## config.mk

```make
export PLATFORM = asap7
export DESIGN_NAME = as_gpio_irq_ctrl
export DESIGN_NICKNAME = d
export VERILOG_FILES = /design/src/rtl/as_gpio_irq_ctrl.sv
export SDC_FILE = /design/constraint.sdc
export NUM_CORES = 1
export LEC_CHECK = 0
export ABC_AREA = 1
export ABC_CLOCK_PERIOD_IN_PS = 411
export BUFFER_PORTS_ARGS = -buffer_cell BUFx4_ASAP7_75t_R
export CELL_PAD_IN_SITES_DETAIL_PLACEMENT = 1
export CELL_PAD_IN_SITES_GLOBAL_PLACEMENT = 1
export CORE_AREA = 1.5 1.5 11.7 11.9
export CORNER = TC
export CTS_BUF_LIST = BUFx2_ASAP7_75t_R BUFx4_ASAP7_75t_R BUFx8_ASAP7_75t_R
export DETAILED_ROUTE_END_ITERATION = 16
export DIE_AREA = 0 0 13.2 13.4
export PLACE_DENSITY_LB_ADDON = 0.15
export RECOVER_POWER = 25
export SYNTH_ARGS = -nofsm -noshare
export SYNTH_HDL_FRONTEND = slang
export SYNTH_SLANG_ARGS = --single-unit
export TNS_END_PERCENT = 20
```

## constraint.sdc

```tcl
# times in ps, capacitances in fF
create_clock -name clk_i -period 411 [get_ports clk_i]
set_input_delay 0 -clock clk_i [delete_from_list [all_inputs] [get_ports clk_i]]
set_output_delay 0 -clock clk_i [all_outputs]
set_load 1 [all_outputs]
```

## src/rtl/as_gpio_irq_ctrl.sv

```systemverilog
// as_gpio_irq_ctrl: edge-qualified sticky GPIO interrupt controller with a small register window.
module as_gpio_irq_ctrl #(
  parameter int nr_gpios       = 8,
  parameter int irq_addr_width = 3
) (
  input  logic                      clk_i,
  input  logic                      rst_i,
  input  logic [nr_gpios-1:0]       irq_pulse_i,
  input  logic [nr_gpios-1:0]       level_i,
  input  logic                      en_i,
  input  logic                      we_i,
  input  logic [irq_addr_width-1:0] addr_i,
  input  logic [nr_gpios-1:0]       wdata_i,
  output logic [nr_gpios-1:0]       rdata_o,
  output logic                      ack_o,
  output logic                      irq_o
);
  logic [nr_gpios-1:0] irq_en, rise_en, fall_en, pend, ovr, hit, pclr, oclr, rd;
  logic wr;
  assign wr   = en_i & we_i;
  assign hit  = irq_pulse_i & ((level_i & rise_en) | (~level_i & fall_en));
  assign pclr = (wr && addr_i == irq_addr_width'(3)) ? wdata_i : '0;
  assign oclr = (wr && addr_i == irq_addr_width'(5)) ? wdata_i : '0;
  assign irq_o = |(pend & irq_en);
  always_comb
    rd = addr_i == irq_addr_width'(0) ? irq_en :
         addr_i == irq_addr_width'(1) ? rise_en :
         addr_i == irq_addr_width'(2) ? fall_en :
         addr_i == irq_addr_width'(3) ? pend :
         addr_i == irq_addr_width'(4) ? pend & irq_en :
         addr_i == irq_addr_width'(5) ? ovr : '0;
  always_ff @(posedge clk_i)
    if (!rst_i) begin
      irq_en  <= '0;
      rise_en <= '0;
      fall_en <= '0;
      pend    <= '0;
      ovr     <= '0;
      rdata_o <= '0;
      ack_o   <= 1'b0;
    end else begin
      ack_o <= en_i;
      if (en_i && !we_i) rdata_o <= rd;
      if (wr && addr_i == irq_addr_width'(0)) irq_en <= wdata_i;
      if (wr && addr_i == irq_addr_width'(1)) rise_en <= wdata_i;
      if (wr && addr_i == irq_addr_width'(2)) fall_en <= wdata_i;
      pend <= (pend & ~pclr) | hit;
      ovr  <= (ovr & ~oclr) | (hit & pend & ~pclr);
    end
endmodule

```

## asap7_excerpts/config.mk

```make
# Some lines of asap7/config.mk
# A value set with ?= is a default, which the design's own settings replace.
export DONT_USE_CELLS          = *x1p*_ASAP7* *xp*_ASAP7*
export DONT_USE_CELLS          += SDF* ICG*
export IO_PLACER_H             ?= M4
export IO_PLACER_V             ?= M5
export PLACE_DENSITY ?= 0.60
export MIN_ROUTING_LAYER       ?= M2
export MIN_CLK_ROUTING_LAYER   ?= M4
export MAX_ROUTING_LAYER       ?= M7
```

## asap7_excerpts/tech.lef

```lef
# Some lines of asap7/lef/asap7_tech_1x_201209.lef
LAYER M1
  TYPE ROUTING ;
  DIRECTION VERTICAL ;
  PITCH 0.036 ;
  WIDTH 0.018 ;
END M1
LAYER M2
  TYPE ROUTING ;
  DIRECTION HORIZONTAL ;
  WIDTH 0.018 ;
  PITCH 0.045 0.036 ;
END M2
LAYER M3
  TYPE ROUTING ;
  DIRECTION VERTICAL ;
  PITCH 0.036 ;
  WIDTH 0.018 ;
END M3
LAYER M4
  TYPE ROUTING ;
  DIRECTION HORIZONTAL ;
  PITCH 0.048 ;
  WIDTH 0.024 ;
END M4
LAYER M5
  TYPE ROUTING ;
  DIRECTION VERTICAL ;
  PITCH 0.048 ;
  WIDTH 0.024 ;
END M5
LAYER M6
  TYPE ROUTING ;
  DIRECTION HORIZONTAL ;
  PITCH 0.064 ;
  WIDTH 0.032 ;
END M6
LAYER M7
  TYPE ROUTING ;
  DIRECTION VERTICAL ;
  PITCH 0.064 ;
  WIDTH 0.032 ;
  TYPE ROUTING ;
  DIRECTION VERTICAL ;
END M7
# Some lines of asap7/lef/asap7sc7p5t_28_R_1x_220121a.lef
SITE asap7sc7p5t
  CLASS CORE ;
  SIZE 0.054 BY 0.270 ;
END asap7sc7p5t
```

## asap7_excerpts/setRC.tcl

```tcl
# Some lines of asap7/setRC.tcl
# kohm/um and fF/um, for estimates until the routed wires are extracted.
set_layer_rc -layer M2 -resistance 4.62311E-02 -capacitance 1.84542E-01
set_layer_rc -layer M3 -resistance 3.63251E-02 -capacitance 1.53955E-01
set_layer_rc -layer M4 -resistance 2.03083E-02 -capacitance 1.89434E-01
set_layer_rc -layer M5 -resistance 1.93005E-02 -capacitance 1.71593E-01
set_layer_rc -layer M6 -resistance 1.18619E-02 -capacitance 1.76146E-01
set_layer_rc -layer M7 -resistance 1.25311E-02 -capacitance 1.47030E-01
set_wire_rc -signal -resistance 3.23151E-02 -capacitance 1.73323E-01
set_wire_rc -clock -resistance 5.13971E-02 -capacitance 1.44549E-01
```

## asap7_excerpts/cells.lib

```liberty
/* Excerpt of the cell library that the flow read, with its values unchanged. Cells: for some kinds
   of gate, the type with the most total area after synthesis of the first run. Some cells of the
   worst setup path after layout of the first run are included. Delay tables are given for some arcs
   of that path, cut to the rows and columns near its slews and loads. Of an arc's conditions, only
   those that set its delay on the path are kept. The other tables are samples, cut to their first
   index points. Units and nominal conditions, the same in each file, are given once. Everything
   else is left out. */
/* asap7/lib/NLDM/asap7sc7p5t_AO_RVT_TT_nldm_211120.lib.gz */
library (asap7sc7p5t_AO_RVT_TT_nldm_211120) {
  delay_model : table_lookup;
  capacitive_load_unit (1,ff);
  leakage_power_unit : "1pW";
  time_unit : "1ps";
  voltage_unit : "1V";
  input_threshold_pct_fall : 50;
  input_threshold_pct_rise : 50;
  nom_temperature : 25;
  nom_voltage : 0.7;
  output_threshold_pct_fall : 50;
  output_threshold_pct_rise : 50;
  slew_lower_threshold_pct_fall : 10;
  slew_lower_threshold_pct_rise : 10;
  slew_upper_threshold_pct_fall : 90;
  slew_upper_threshold_pct_rise : 90;
  operating_conditions (PVT_0P7V_25C) {
    process : 1;
    temperature : 25;
    voltage : 0.7;
  }
  lu_table_template (delay_template_7x7_x1) {
    variable_1 : input_net_transition;
    variable_2 : total_output_net_capacitance;
  }
  cell (AOI21x1_ASAP7_75t_R) {
    area : 0.11664;
    leakage_power () {
      value : 126.959;
    }
    pin (Y) {
      direction : output;
      function : "(!A1 * !B) + (!A2 * !B)";
      timing () {
        related_pin : "B";
        timing_sense : negative_unate;
        timing_type : combinational;
        when : "(A1 * !A2)";
        cell_rise (delay_template_7x7_x1) {
          index_1 ("5, 10");
          index_2 ("0.36, 0.72");
          values ( \
            "8.80199, 10.2761", \
            "10.3047, 11.7541" \
          );
        }
      }
    }
    pin (A1) {
      direction : input;
      capacitance : 1.11252;
    }
    pin (A2) {
      direction : input;
      capacitance : 0.963289;
    }
    pin (B) {
      direction : input;
      capacitance : 1.13437;
    }
  }
}
/* asap7/lib/NLDM/asap7sc7p5t_INVBUF_RVT_TT_nldm_220122.lib.gz */
library (asap7sc7p5t_INVBUF_RVT_TT_nldm_211120) {
  lu_table_template (delay_template_7x7_x1) {
    variable_1 : input_net_transition;
    variable_2 : total_output_net_capacitance;
  }
  cell (BUFx2_ASAP7_75t_R) {
    area : 0.0729;
    pin (Y) {
      direction : output;
      function : "A";
      timing () {
        related_pin : "A";
        timing_sense : positive_unate;
        timing_type : combinational;
        cell_fall (delay_template_7x7_x1) {
          index_1 ("5, 10, 20, 40, 80");
          index_2 ("1.44, 2.88");
          values ( \
            "18.469, 21.5177", \
            "20.1543, 23.2247", \
            "23.8343, 26.8191", \
            "30.2713, 33.4216", \
            "39.1506, 42.5447" \
          );
        }
      }
    }
    pin (A) {
      direction : input;
      capacitance : 0.534279;
    }
  }
}
/* asap7/lib/NLDM/asap7sc7p5t_OA_RVT_TT_nldm_211120.lib.gz */
library (asap7sc7p5t_OA_RVT_TT_nldm_211120) {
  lu_table_template (delay_template_7x7_x1) {
    variable_1 : input_net_transition;
    variable_2 : total_output_net_capacitance;
  }
  cell (OAI21x1_ASAP7_75t_R) {
    area : 0.11664;
    leakage_power () {
      value : 140.085;
    }
    pin (Y) {
      direction : output;
      function : "(!A1 * !A2) + (!B)";
      timing () {
        related_pin : "A2";
        timing_sense : negative_unate;
        timing_type : combinational;
        cell_fall (delay_template_7x7_x1) {
          index_1 ("40, 80, 160, 320");
          index_2 ("0.72, 1.44");
          values ( \
            "14.0621, 16.9359", \
            "17.9028, 21.7487", \
            "22.6691, 27.8013", \
            "28.2211, 35.3071" \
          );
        }
      }
    }
    pin (A1) {
      direction : input;
      capacitance : 1.1124;
    }
    pin (A2) {
      direction : input;
      capacitance : 0.952497;
    }
    pin (B) {
      direction : input;
      capacitance : 1.25069;
    }
  }
}
/* asap7/lib/NLDM/asap7sc7p5t_SEQ_RVT_TT_nldm_220123.lib */
library (asap7sc7p5t_SEQ_RVT_TT_nldm_220123) {
  power_lut_template (passive_power_template_7x1) {
    variable_1 : input_transition_time;
  }
  cell (DFFHQNx1_ASAP7_75t_R) {
    area : 0.2916;
    leakage_power () {
      value : 229.737;
    }
    pin (QN) {
      direction : output;
      function : "IQN";
    }
    pin (CLK) {
      direction : input;
      capacitance : 0.474736;
      internal_power () {
        when : "(!D * !QN)";
        fall_power (passive_power_template_7x1) {
          index_1 ("5, 10");
          values ( \
            "0.573837, 0.570405" \
          );
        }
      }
    }
    pin (D) {
      direction : input;
      capacitance : 0.558822;
    }
    ff (IQN,IQNN) {
      clocked_on : "CLK";
      next_state : "!D";
    }
  }
}
/* asap7/lib/NLDM/asap7sc7p5t_SIMPLE_RVT_TT_nldm_211120.lib.gz */
library (asap7sc7p5t_SIMPLE_RVT_TT_nldm_211120) {
  lu_table_template (delay_template_7x7_x1) {
    variable_1 : input_net_transition;
    variable_2 : total_output_net_capacitance;
  }
  cell (NAND2x1_ASAP7_75t_R) {
    area : 0.08748;
    pin (Y) {
      direction : output;
      function : "(!A) + (!B)";
      timing () {
        related_pin : "A";
        timing_sense : negative_unate;
        timing_type : combinational;
        cell_rise (delay_template_7x7_x1) {
          index_1 ("10, 20");
          index_2 ("11.52, 23.04, 46.08");
          values ( \
            "55.2153, 100.62, 191.583", \
            "58.8838, 104.254, 195.214" \
          );
        }
      }
    }
    pin (A) {
      direction : input;
      capacitance : 0.990183;
    }
    pin (B) {
      direction : input;
      capacitance : 0.990331;
    }
  }
  cell (NOR2x1_ASAP7_75t_R) {
    area : 0.08748;
    leakage_power () {
      value : 82.0628;
    }
    pin (Y) {
      direction : output;
      function : "(!A * !B)";
    }
    pin (A) {
      direction : input;
      capacitance : 1.00136;
    }
    pin (B) {
      direction : input;
      capacitance : 1.01718;
    }
  }
  cell (OR2x2_ASAP7_75t_R) {
    area : 0.08748;
    pin (Y) {
      direction : output;
      function : "(A) + (B)";
      timing () {
        related_pin : "A";
        timing_sense : positive_unate;
        timing_type : combinational;
        cell_rise (delay_template_7x7_x1) {
          index_1 ("80, 160, 320");
          index_2 ("11.52, 23.04");
          values ( \
            "59.4375, 82.4002", \
            "71.1667, 94.0914", \
            "87.3846, 110.06" \
          );
        }
      }
    }
    pin (A) {
      direction : input;
      capacitance : 0.506717;
    }
    pin (B) {
      direction : input;
      capacitance : 0.520764;
    }
  }
}
```

======== Yosys cells after proc, flatten, opt, wreduce, memory -nomap -nowiden ========
Index checks and enable logic that the tools add are counted.
storage, ports and cells
  input port bits ......................... 31
  word-level logic and storage cells ...... 44
  register bits ........................... 49
  output and inout port bits .............. 10
operators by class
  muxes and demuxes ....................... 8
  equality and inequality tests ........... 5
  bitwise operators ....................... 15
  reductions and logical operators ........ 9
operators by type and width
  kind                                                 number
  AND 8 bit                                            8
  two-way mux 8 bit                                    8
  NOT 8 bit                                            3
  bitwise OR 8 bit                                     3
  OR reduction 8 bit                                   1
  equality test 3 x 2 -> 1 bit, second input constant  2
  equality test 3 bit, second input constant           2
  logical AND 1 bit                                    6
  equality test 3 x 1 -> 1 bit, second input constant  1
  zero test 3 bit                                      1
  AND 1 bit                                            1
  zero test 1 bit                                      1

======== Logic depth before layout (Yosys ltp) ========
Gate-level depths: netlist of the first run.
  word-level depth ........................ 7
  gate-level depth with buffers ........... 8
  depth with buffers taken out ............ 6

======== Worst setup path after synthesis of the first run ========
OpenSTA, ideal clock, no wires.
  kind .................................... input port to flip-flop
  start ................................... input addr_i[0]
  end ..................................... register fall_en[5]
  arrival time ............................ 149.4 ps
  path slack .............................. 240.6 ps
  stages on the path ...................... 8
  setup time .............................. 21.0 ps
  cell sequence ........................... BUFx6f NOR2x2 NAND2x2 OR2x2 BUFx6f BUFx12f OAI21x1 AOI21x1
on the way
  word-level cells in the longest chain between the ends .. 2
ends and longest elaborated chain
  item                          line  source
  start, declared               12    input logic [irq_addr_width-1:0] addr_i,
  equality test 3 x 2 -> 1 bit  46    if (wr && addr_i == irq_addr_width'(2)) fall_en <= wdata_i;
  logical AND 1 bit             46
  end signal, assigned          46
  end, declared                 18    logic [nr_gpios-1:0] irq_en, rise_en, fall_en, pend, ovr, hit, pclr, oclr, rd;
No other way between the ends.
A chain may end at the register's enable or synchronous reset.

======== Worst setup path in the final report of the first run ========
  start ................................... input en_i
  end ..................................... register fall_en[3]
on the way
  word-level cells in the longest chain between the ends .. 2
ends and longest elaborated chain
  item               line  source
  start, declared    10    input logic en_i,
  AND 1 bit          20    assign wr = en_i & we_i;
  logical AND 1 bit  46
No other way between the ends.

======== Cells and area after synthesis of the first run, for the excerpt's cell types ========
instances and area
  cell                           number  total area (sq um)
  DFFHQNx1                       49      14.288
  AOI21x1                        44      5.132
  NOR2x1                         31      2.712
  OAI21x1                        22      2.566
  NAND2x1                        24      2.100
  OR2x2                          9       0.787
  BUFx2                          8       0.583
  types not in the excerpt (17)  139     12.583
  all cells                      326     40.751

======== Cell delays on the worst setup path of the routed design of the first run ========
With extracted wires. A load is pins plus wire; the timer also models wire resistance, so a delay can differ from the table's value at that load.
start of the path
  kind .................................... input port to flip-flop
  input arrival ........................... 0.0 ps
arc by arc
  cell     arc    transitions  wire delay to the input (ps)  input transition (ps)  load capacitance (fF)  cell delay (ps)  arrival at the output (ps)
  BUFx2    A->Y   fall->fall   0.1                           0.2                    0.64                   15.2             15.2
  BUFx4    A->Y   fall->fall   0.1                           6.9                    2.21                   26.0             41.3
  NAND2x1  A->Y   fall->rise   0.1                           11.8                   16.74                  75.4             116.8
  OR2x2    A->Y   rise->rise   1.8                           161.2                  18.79                  84.7             203.3
  OAI21x1  A2->Y  rise->fall   2.8                           92.5                   0.63                   18.1             224.2
  BUFx2    A->Y   fall->fall   0.0                           20.6                   1.32                   23.7             248.0
  AOI21x1  B->Y   fall->rise   0.1                           9.3                    0.67                   11.3             259.5
  BUFx2    A->Y   rise->rise   0.1                           23.5                   0.73                   21.5             281.0
at the end point
  arrival time ............................ 281.1 ps
  required time ........................... 456.8 ps
  path slack .............................. 175.7 ps

==> results of run 1 <==
sequential cells by signal (all words and copies together) (netlist names):
register,cells
rdata_o,8
rise_en,8
fall_en,8
irq_en,8
ack_o,1
ovr,8
pend,8
power by group:
group | total (W) | switching [W] | internal [W]
registers | 0.000148 | 0.00000341 | 0.000145
clock network | 0.0000641 | 0.0000488 | 0.0000153
logic | 0.0000531 | 0.0000286 | 0.0000245
total | 0.000266 | 0.0000807 | 0.000185
worst max-delay path, stage by stage:
cell	delay, ps
BUFx2	15
BUFx4	26
NAND2x1	75
OR2x2	85
OAI21x1	18
BUFx2	24
AOI21x1	11
BUFx2	21
cells in the mapped netlist:
cell      instances
NOR3x1            3
AND3x1           11
BUFx2             8
BUFx12f           1
OAI22x1           9
AND4x1            2
NAND2x1          24
NAND3x2           1
NOR2x1           31
OR2x2             9
DFFHQNx1         49
NAND2x2           2
OR3x1            16
AND2x2            4
BUFx3             2
AO21x1           26
OA21x2           10
AOI211x1          5
INVx2             1
BUFx6f            3
NOR2x2            3
INVx1            40
AOI21x1          44
OAI21x1          22
cell type report:
type	instances	area, um2
clock buffers	5	0.365
clock inverters	3	0.204
fillers	748	53.7
inverters	41	1.81
multi-input cells	222	23.2
flip-flops and latches	49	14.3
well taps	76	2.22
repair buffers	99	8.38
per-layer routing:
layer,GRT usage (%),wire length [um],vias to the layer above
M1,-,-,1270
M2,15.7,421,1766
M4,1.79,53,25
M7,0,0,-
M5,1.59,27,0
M3,15.2,513,122
M6,0,0,0
worst paths after layout:
kind,startpoint,end,slack (ps),cells after the start
worst max-delay path,en_i,fall_en[3]$_SDFFE_PN0P_,176,8
worst min-delay path,irq_pulse_i[2],pend[2]$_SDFF_PN0_,2,4
worst max register to register,fall_en[5]$_SDFFE_PN0P_,ovr[5]$_SDFF_PN0_,226,5
worst min register to register,rdata_o[7]$_SDFFE_PN0P_,rdata_o[7]$_SDFFE_PN0P_,65,2
what timing repair did:
item,in CTS,in global routing
setup buffers,0,0
resized for setup,0,0
hold endpoints to repair,41,3
hold buffers,54,3
through the flow:
step	utilization (%)	cell area [um2]	total power [W]	hold WS [ps]	instances
2_1_floorplan	-	40.8	0.000184	6.09	326
3_5_place_dp	43.9	45.8	0.000200	34.7	430
5_1_grt	48.4	50.5	0.000273	0.219	495
6_report	48.4	50.5	0.000266	1.92	495
3_3_place_gp	43.9	45.8	0.000199	34.3	430
4_1_cts	48.3	50.3	0.000266	0.513	492
cells by family (layout without fill, tap and decap cells):
group	Yosys count	in the layout	synth area share, %
DFF	49	49	35.1
and+or+nand+nor	106	106	24.6
buffers and inverters	55	148	8.01
AOI/OAI and AO/OA	116	116	32.3
==> results_dict.tcl, run 1 <==
set metrics [dict create \
    drv_cap 0 \
    status "finished, final reports clean" \
    tightest_slew_ps 161 \
    endpoint_kind "register" \
    grt_pass1_wl_um 1620 \
    synth_largest_area_cell "DFFHQNx1" \
    core_region_area_um2 104 \
    ant_nets 0 \
    wirelength_um 1020 \
    synth_area_leaders "DFFHQNx1, AOI21x1, NOR2x1" \
    power_leakage_nw 43.0 \
    final_cell_mix "BUFx2, DFFHQNx1, AOI21x1" \
    clk_pin_slew_ps 48 \
    finalHoldViolations 0 \
    die-width_um 13.2 \
    ys_seq_area_share_pct 35.1 \
    first_iter_violations 33 \
    slew_viol_final 0 \
    antennaDiodeCount 0 \
    skew_ps 6.65 \
    avgRoutedWirePerCell_um 2.05 \
    firstDrtPassIters 2 \
    hpwl_um 656 \
    crit_type "in -> reg" \
    syn_avg_cell_area_um2 0.125 \
    syn_to_final_growth_pct 23.8 \
    via_per_inst 6.43 \
    setup_tns_ps 0 \
    grtUsageTotal_pct 7.12 \
    pin_count 41 \
    cts_made_buffers 5 \
    hold_class "in -> reg" \
    dp_slack_ps 161 \
    finalSetupViolCount 0 \
    relSlewSlack_pct 49.6 \
    gp_congestion 0.524 \
    layout_commonest_cell "BUFx2" \
    vias 3183 \
    rsz0062_at_grt "false" \
    powerDensity_nw_per_um2 5260 \
    die_h_um 13.4 \
    synth-warning-count 1 \
    min_period_ps 235 \
    layout_setup_ws_ps 176 \
    required_ps 457 \
    fmax_mhz 4250 \
    io_buffers 40 \
    fin_nets 449 \
    synth_cell_type_count 24 \
    htree_levels 2 \
    timing.final.crit_share_pct 57.3 \
    crit_fanout 20 \
    netlist_area_um2 40.8 \
    cts_root_buf "BUFx2" \
    die_area_um2 177 \
    insertion_delay_ps 59 \
    cts_max_path_buffers 2 \
    cp.arrival_ps 281 \
    grt_pass1_vias 3209 \
    drive_gt1_share_pct 32.7 \
    grt-ovfl-total 0 \
    grt_max_degree 28 \
    synth_seq_cells 49 \
    tritoncts "built" \
    ir_worst_vdd_uv 1870 \
    critPathLaunchType "primary input" \
    syn-num-nets 357 \
    synth_top_area_share_pct 35.1 \
    rows 38 \
    post-route-drc-count 0 \
    synth_cells 326 \
    start_util_pct 39.1 \
    cts.sinks 49 \
]
Power figures use the tool's default switching activity.
==> inputs of run 2 (changes only) <==
Settings changed: ABC_CLOCK_PERIOD_IN_PS 411 to 220.
Clock period 411 ps to 220 ps, I/O delays scaled along.
==> results_dict.tcl, run 2 (synthesis gave the netlist of run 1 again) <==
set metrics [dict create \
    via_per_inst 6.32 \
    ir_worst_vdd_uv 3630 \
    htree_levels 2 \
    status "finished, final reports clean" \
    endpoint_kind "primary output" \
    fin_nets 468 \
    vias 3249 \
    crit_fanout 2 \
    grt_max_degree 31 \
    critPathLaunchType "register" \
    slew_viol_final 0 \
    cts_made_buffers 5 \
    rsz0062_at_grt "true" \
    fin_cells 514 \
    final_area_um2 52.7 \
    fmax_mhz 4700 \
    power_leakage_nw 48.1 \
    drv_cap 0 \
    wirelength_um 1020 \
    first_iter_violations 63 \
    hold_class "in -> reg" \
    tritoncts "built" \
    die_area_um2 177 \
    timing.final.crit_share_pct 96.8 \
    cp.arrival_ps 213 \
    cts.sinks 49 \
    drive_gt1_share_pct 35.6 \
    layout_commonest_cell "BUFx2" \
    cts_root_buf "BUFx2" \
    hpwl_um 685 \
    dp_slack_ps 24.8 \
    min_period_ps 213 \
    die_h_um 13.4 \
    rows 38 \
    start_util_pct 39.1 \
    cts_max_path_buffers 2 \
    avgRoutedWirePerCell_um 1.99 \
    tightest_slew_ps 112 \
    die-width_um 13.2 \
    syn_to_final_growth_pct 29.3 \
    post-route-drc-count 0 \
    finalPower_w 0.000524 \
    clk_pin_slew_ps 46 \
    placed_area_um2 46.6 \
    grt-ovfl-total 0 \
    pin_count 41 \
    gp_congestion 0.533 \
    grt_pass1_vias 3197 \
    required_ps 220 \
    skew_ps 5.83 \
    final_cell_mix "BUFx2, DFFHQNx1, AOI21x1" \
    finalSetupViolCount 0 \
    layout_setup_ws_ps 7.08 \
    dp.cells 438 \
    core_region_area_um2 104 \
    ant_nets 0 \
    grt_pass1_wl_um 1600 \
    antennaDiodeCount 0 \
    setup_tns_ps 0 \
    io_buffers 40 \
    finalHoldViolations 0 \
    grtUsageTotal_pct 7.10 \
    relSlewSlack_pct 64.9 \
    crit_type "reg -> out" \
    insertion_delay_ps 58 \
    firstDrtPassIters 3 \
    powerDensity_nw_per_um2 9940 \
    fillers 764 \
]
==> run 2: cell count changes in the layout (fill, tap and decap cells not counted), sizes merged <==
cell and delta:
INV -2, BUF +21
==> run 2: metal layers <==
metal	routed length, um	global-route usage [%]
M7	0	0
M2	437	15.9
M4	55	1.59
M3	503	15.0
M6	0	0
M5	28	1.68
==> run 2: timing repair <==
| item | 4_1_cts | 5_1_grt |
|---|---|---|
| hold buffers | 39 | 7 |
| endpoints found under the hold margin | 41 | 6 |
| setup buffers | 17 | 5 |
| pin swaps | 3 | 8 |
| gates resized for setup | 0 | 1 |
| endpoints found under the setup margin | 1 | 1 |
==> run 2: critical path: stages, from the launching register on <==
cell	delay, ps
DFFHQNx1	63
OR2x2	26
AND4x1	33
NAND2x1	13
BUFx4f	19
==> run 2: cell type report <==
type / count / area [um2] / area share (%)
Timing Repair Buffer: 118 / 10.4 / 19.7
Tap cell: 76 / 2.22 / 4.21
Inverter: 41 / 1.81 / 3.43
Clock buffer: 7 / 0.714 / 1.36
Sequential cell: 49 / 14.3 / 27.1
Clock inverter: 1 / 0.0583 / 0.111
Multi-Input combinational cell: 222 / 23.2 / 44.0
==> run 2: per-stage QoR <==
stage               hold slack [ps]  util [%]
floorplan                      6.09         -
global placement               34.3      44.8
detailed placement             35.0      44.8
CTS                           0.818      49.7
global route                  0.143      50.6
finish                         2.97      50.6
==> run 2: path summary, 6_finish.rpt <==
kind / cells past startpoint / end / start / slack [ps]
min reg2reg: 1 / fall_en[7]$_SDFFE_PN0P_ / fall_en[7]$_SDFFE_PN0P_ / 59
min: 4 / rise_en[1]$_SDFFE_PN0P_ / wdata_i[1] / 3
max: 4 / irq_o / pend[0]$_SDFF_PN0_ / 7
max reg2reg: 6 / ovr[7]$_SDFF_PN0_ / rise_en[7]$_SDFFE_PN0P_ / 30
==> run 2: power by group <==
group / total (W) / switching, W / internal (W)
Sequential: 0.000276 / 0.00000491 / 0.000271
Clock: 0.000142 / 0.0000870 / 0.0000550
Combinational: 0.000106 / 0.0000556 / 0.0000504
==> inputs of run 3 (changes only) <==
Settings changed: CORE_AREA 1.5 1.5 11.7 11.9 to 1.5 1.5 11 11.2, DIE_AREA 0 0 13.2 13.4 to 0 0 12.5 12.7, PLACE_DENSITY set to 0.91, PLACE_DENSITY_LB_ADDON 0.15 to not set.
==> results_dict.tcl, run 3 (synthesis gave the netlist of run 1 again) <==
set metrics [dict create \
    cp_slowest_stage_delay_ps 66 \
    grtUsageTotal_pct 7.90 \
    grt_busiest_layer "M3" \
    power_leakage_nw 47.3 \
    crit_type "reg -> out" \
    crit_slowest_cell "DFFHQNx1" \
    critPathBufInv 1 \
    core_region_area_um2 89.3 \
    cts_root_buf "BUFx2" \
    p_seq_share_pct 53.6 \
    grt_max_degree 31 \
    via_per_inst 6.48 \
    pin_count 41 \
    grt_pass1_vias 3300 \
    clk_pin_slew_ps 51 \
    hold_depth 5 \
    switchingPower_w 0.000151 \
    gp_congestion 0.533 \
    antennaDiodeCount 0 \
    grt-ovfl-total 0 \
    tritoncts "built" \
    insertion_delay_ps 59 \
    first_iter_violations 44 \
    critPathLaunchType "register" \
    cts_max_path_buffers 2 \
    grt_pass1_wl_um 1600 \
    rsz0062_at_grt "true" \
    internal-power_w 0.000364 \
    critPathTopFamily "simple AND/OR/NAND/NOR gates" \
    netSwitchingFraction_pct 29.3 \
    fillers 673 \
    fin_nets 467 \
    post-route-drc-count 0 \
    relSlewSlack_pct 67.6 \
    path_cells "OR2x2 > AND4x1 > NAND2x1 > BUFx4f" \
    skew_ps 6.57 \
    min_period_ps 219 \
    finalSetupViolCount 0 \
    final_util_pct 58.5 \
    slew_viol_final 0 \
    grtUsagem4_pct 1.74 \
    crit_cells 4 \
    rows 35 \
    final_cell_mix "BUFx2, DFFHQNx1, AOI21x1" \
    drv_cap 0 \
    timing.final.crit_share_pct 99.5 \
    reg2reg_depth 6 \
    hpwl_um 682 \
    firstDrtPassIters 4 \
    finalPower_w 0.000514 \
    htree_levels 2 \
    use_m3_pct 17.3 \
    syn_to_final_growth_pct 28.2 \
    finalHoldViolations 0 \
    die_h_um 12.7 \
    die_area_um2 159 \
    cts_made_buffers 5 \
    powerDensity_nw_per_um2 9850 \
    ir_worst_vdd_uv 3120 \
    required_ps 220 \
    crit_fanout 2 \
    combPwrFrac_pct 20.6 \
    vias 3287 \
    endpoint_kind "primary output" \
    die-width_um 12.5 \
    p_clk_share_pct 25.8 \
    io_buffers 40 \
    drive_gt1_share_pct 35.5 \
    layout_commonest_cell "BUFx2" \
    ant_nets 0 \
    tightest_slew_ps 104 \
    start_util_pct 45.6 \
    cts.sinks 49 \
    hold_class "in -> reg" \
    fmax_mhz 4570 \
    wirelength_um 1010 \
    use_m2_pct 16.9 \
    status "finished, final reports clean" \
    avgRoutedWirePerCell_um 2.00 \
    cp.arrival_ps 219 \
]
## run 3: cell count changes in the layout (fill, tap and decap cells not counted)
cell    before  now
BUFx6f       3    2
INVx5        0    1
BUFx3       27   25
BUFx8        2    1
BUFx2       53   55
## run 3: path summary, 6_finish.rpt
path / start / to / slack, ps
worst max register to register: fall_en[4]$_SDFFE_PN0P_ / ovr[4]$_SDFF_PN0_ / 35
worst min register to register: fall_en[7]$_SDFFE_PN0P_ / fall_en[7]$_SDFFE_PN0P_ / 59
worst max-delay path: pend[2]$_SDFF_PN0_ / irq_o / 1
worst min-delay path: level_i[3] / ovr[3]$_SDFF_PN0_ / 1
## run 3: power by group through the flow
stage / logic [W] / registers [W] / clock network, W
after global routing: 0.000111 / 0.000276 / 0.000141
final: 0.000106 / 0.000276 / 0.000133
after detailed placement: 0.0000870 / 0.000290 / 0
after CTS: 0.000103 / 0.000276 / 0.000132
after global placement: 0.0000856 / 0.000290 / 0
after floorplan: 0.0000549 / 0.000289 / 0
## run 3: worst reg2reg max path: cells and delay by family (launching register included)
family	cells	stage delay, ps
AND/OR/NAND/NOR	3	51
buffers and inverters	1	22
AO/OA/AOI/OAI	2	31
flip-flops	1	73
## run 3: cell type report
class / count / area, um2 / area share [%]
clock buffer: 6 / 0.539 / 1.03
clock inverter: 2 / 0.160 / 0.307
inverter: 41 / 1.81 / 3.46
multi-input combinational: 222 / 23.2 / 44.4
sequential: 49 / 14.3 / 27.3
tap: 70 / 2.04 / 3.91
timing repair buffer: 117 / 10.2 / 19.6
## run 3: layer usage
layer	routed length, um	share of wire, %
M7	0	0
M6	0	0
M2	365	36
M3	543	54
M5	30	3.0
M4	74	7.3
## run 3: what timing repair did
item	in CTS	in global routing
setup buffers	16	2
hold endpoints to repair	41	15
resized for setup	1	0
pin swaps	2	3
hold buffers	39	9
setup endpoints to repair	1	1
## run 3: through the flow
| stage | TNS (ps) | cells | area, um2 | hold WS, ps | setup slack [ps] |
|---|---|---|---|---|---|
| floorplan | 0 | 326 | 40.8 | 6.09 | 49.6 |
| global placement | 0 | 433 | 46.5 | 34.0 | 32.8 |
| detailed placement | 0 | 433 | 46.5 | 34.1 | 29.2 |
| CTS | 0 | 496 | 51.5 | 0.212 | 1.76 |
| global route | -7.23 | 507 | 52.3 | 0.367 | -7.23 |
| finish | 0 | 507 | 52.3 | 1.31 | 1.08 |
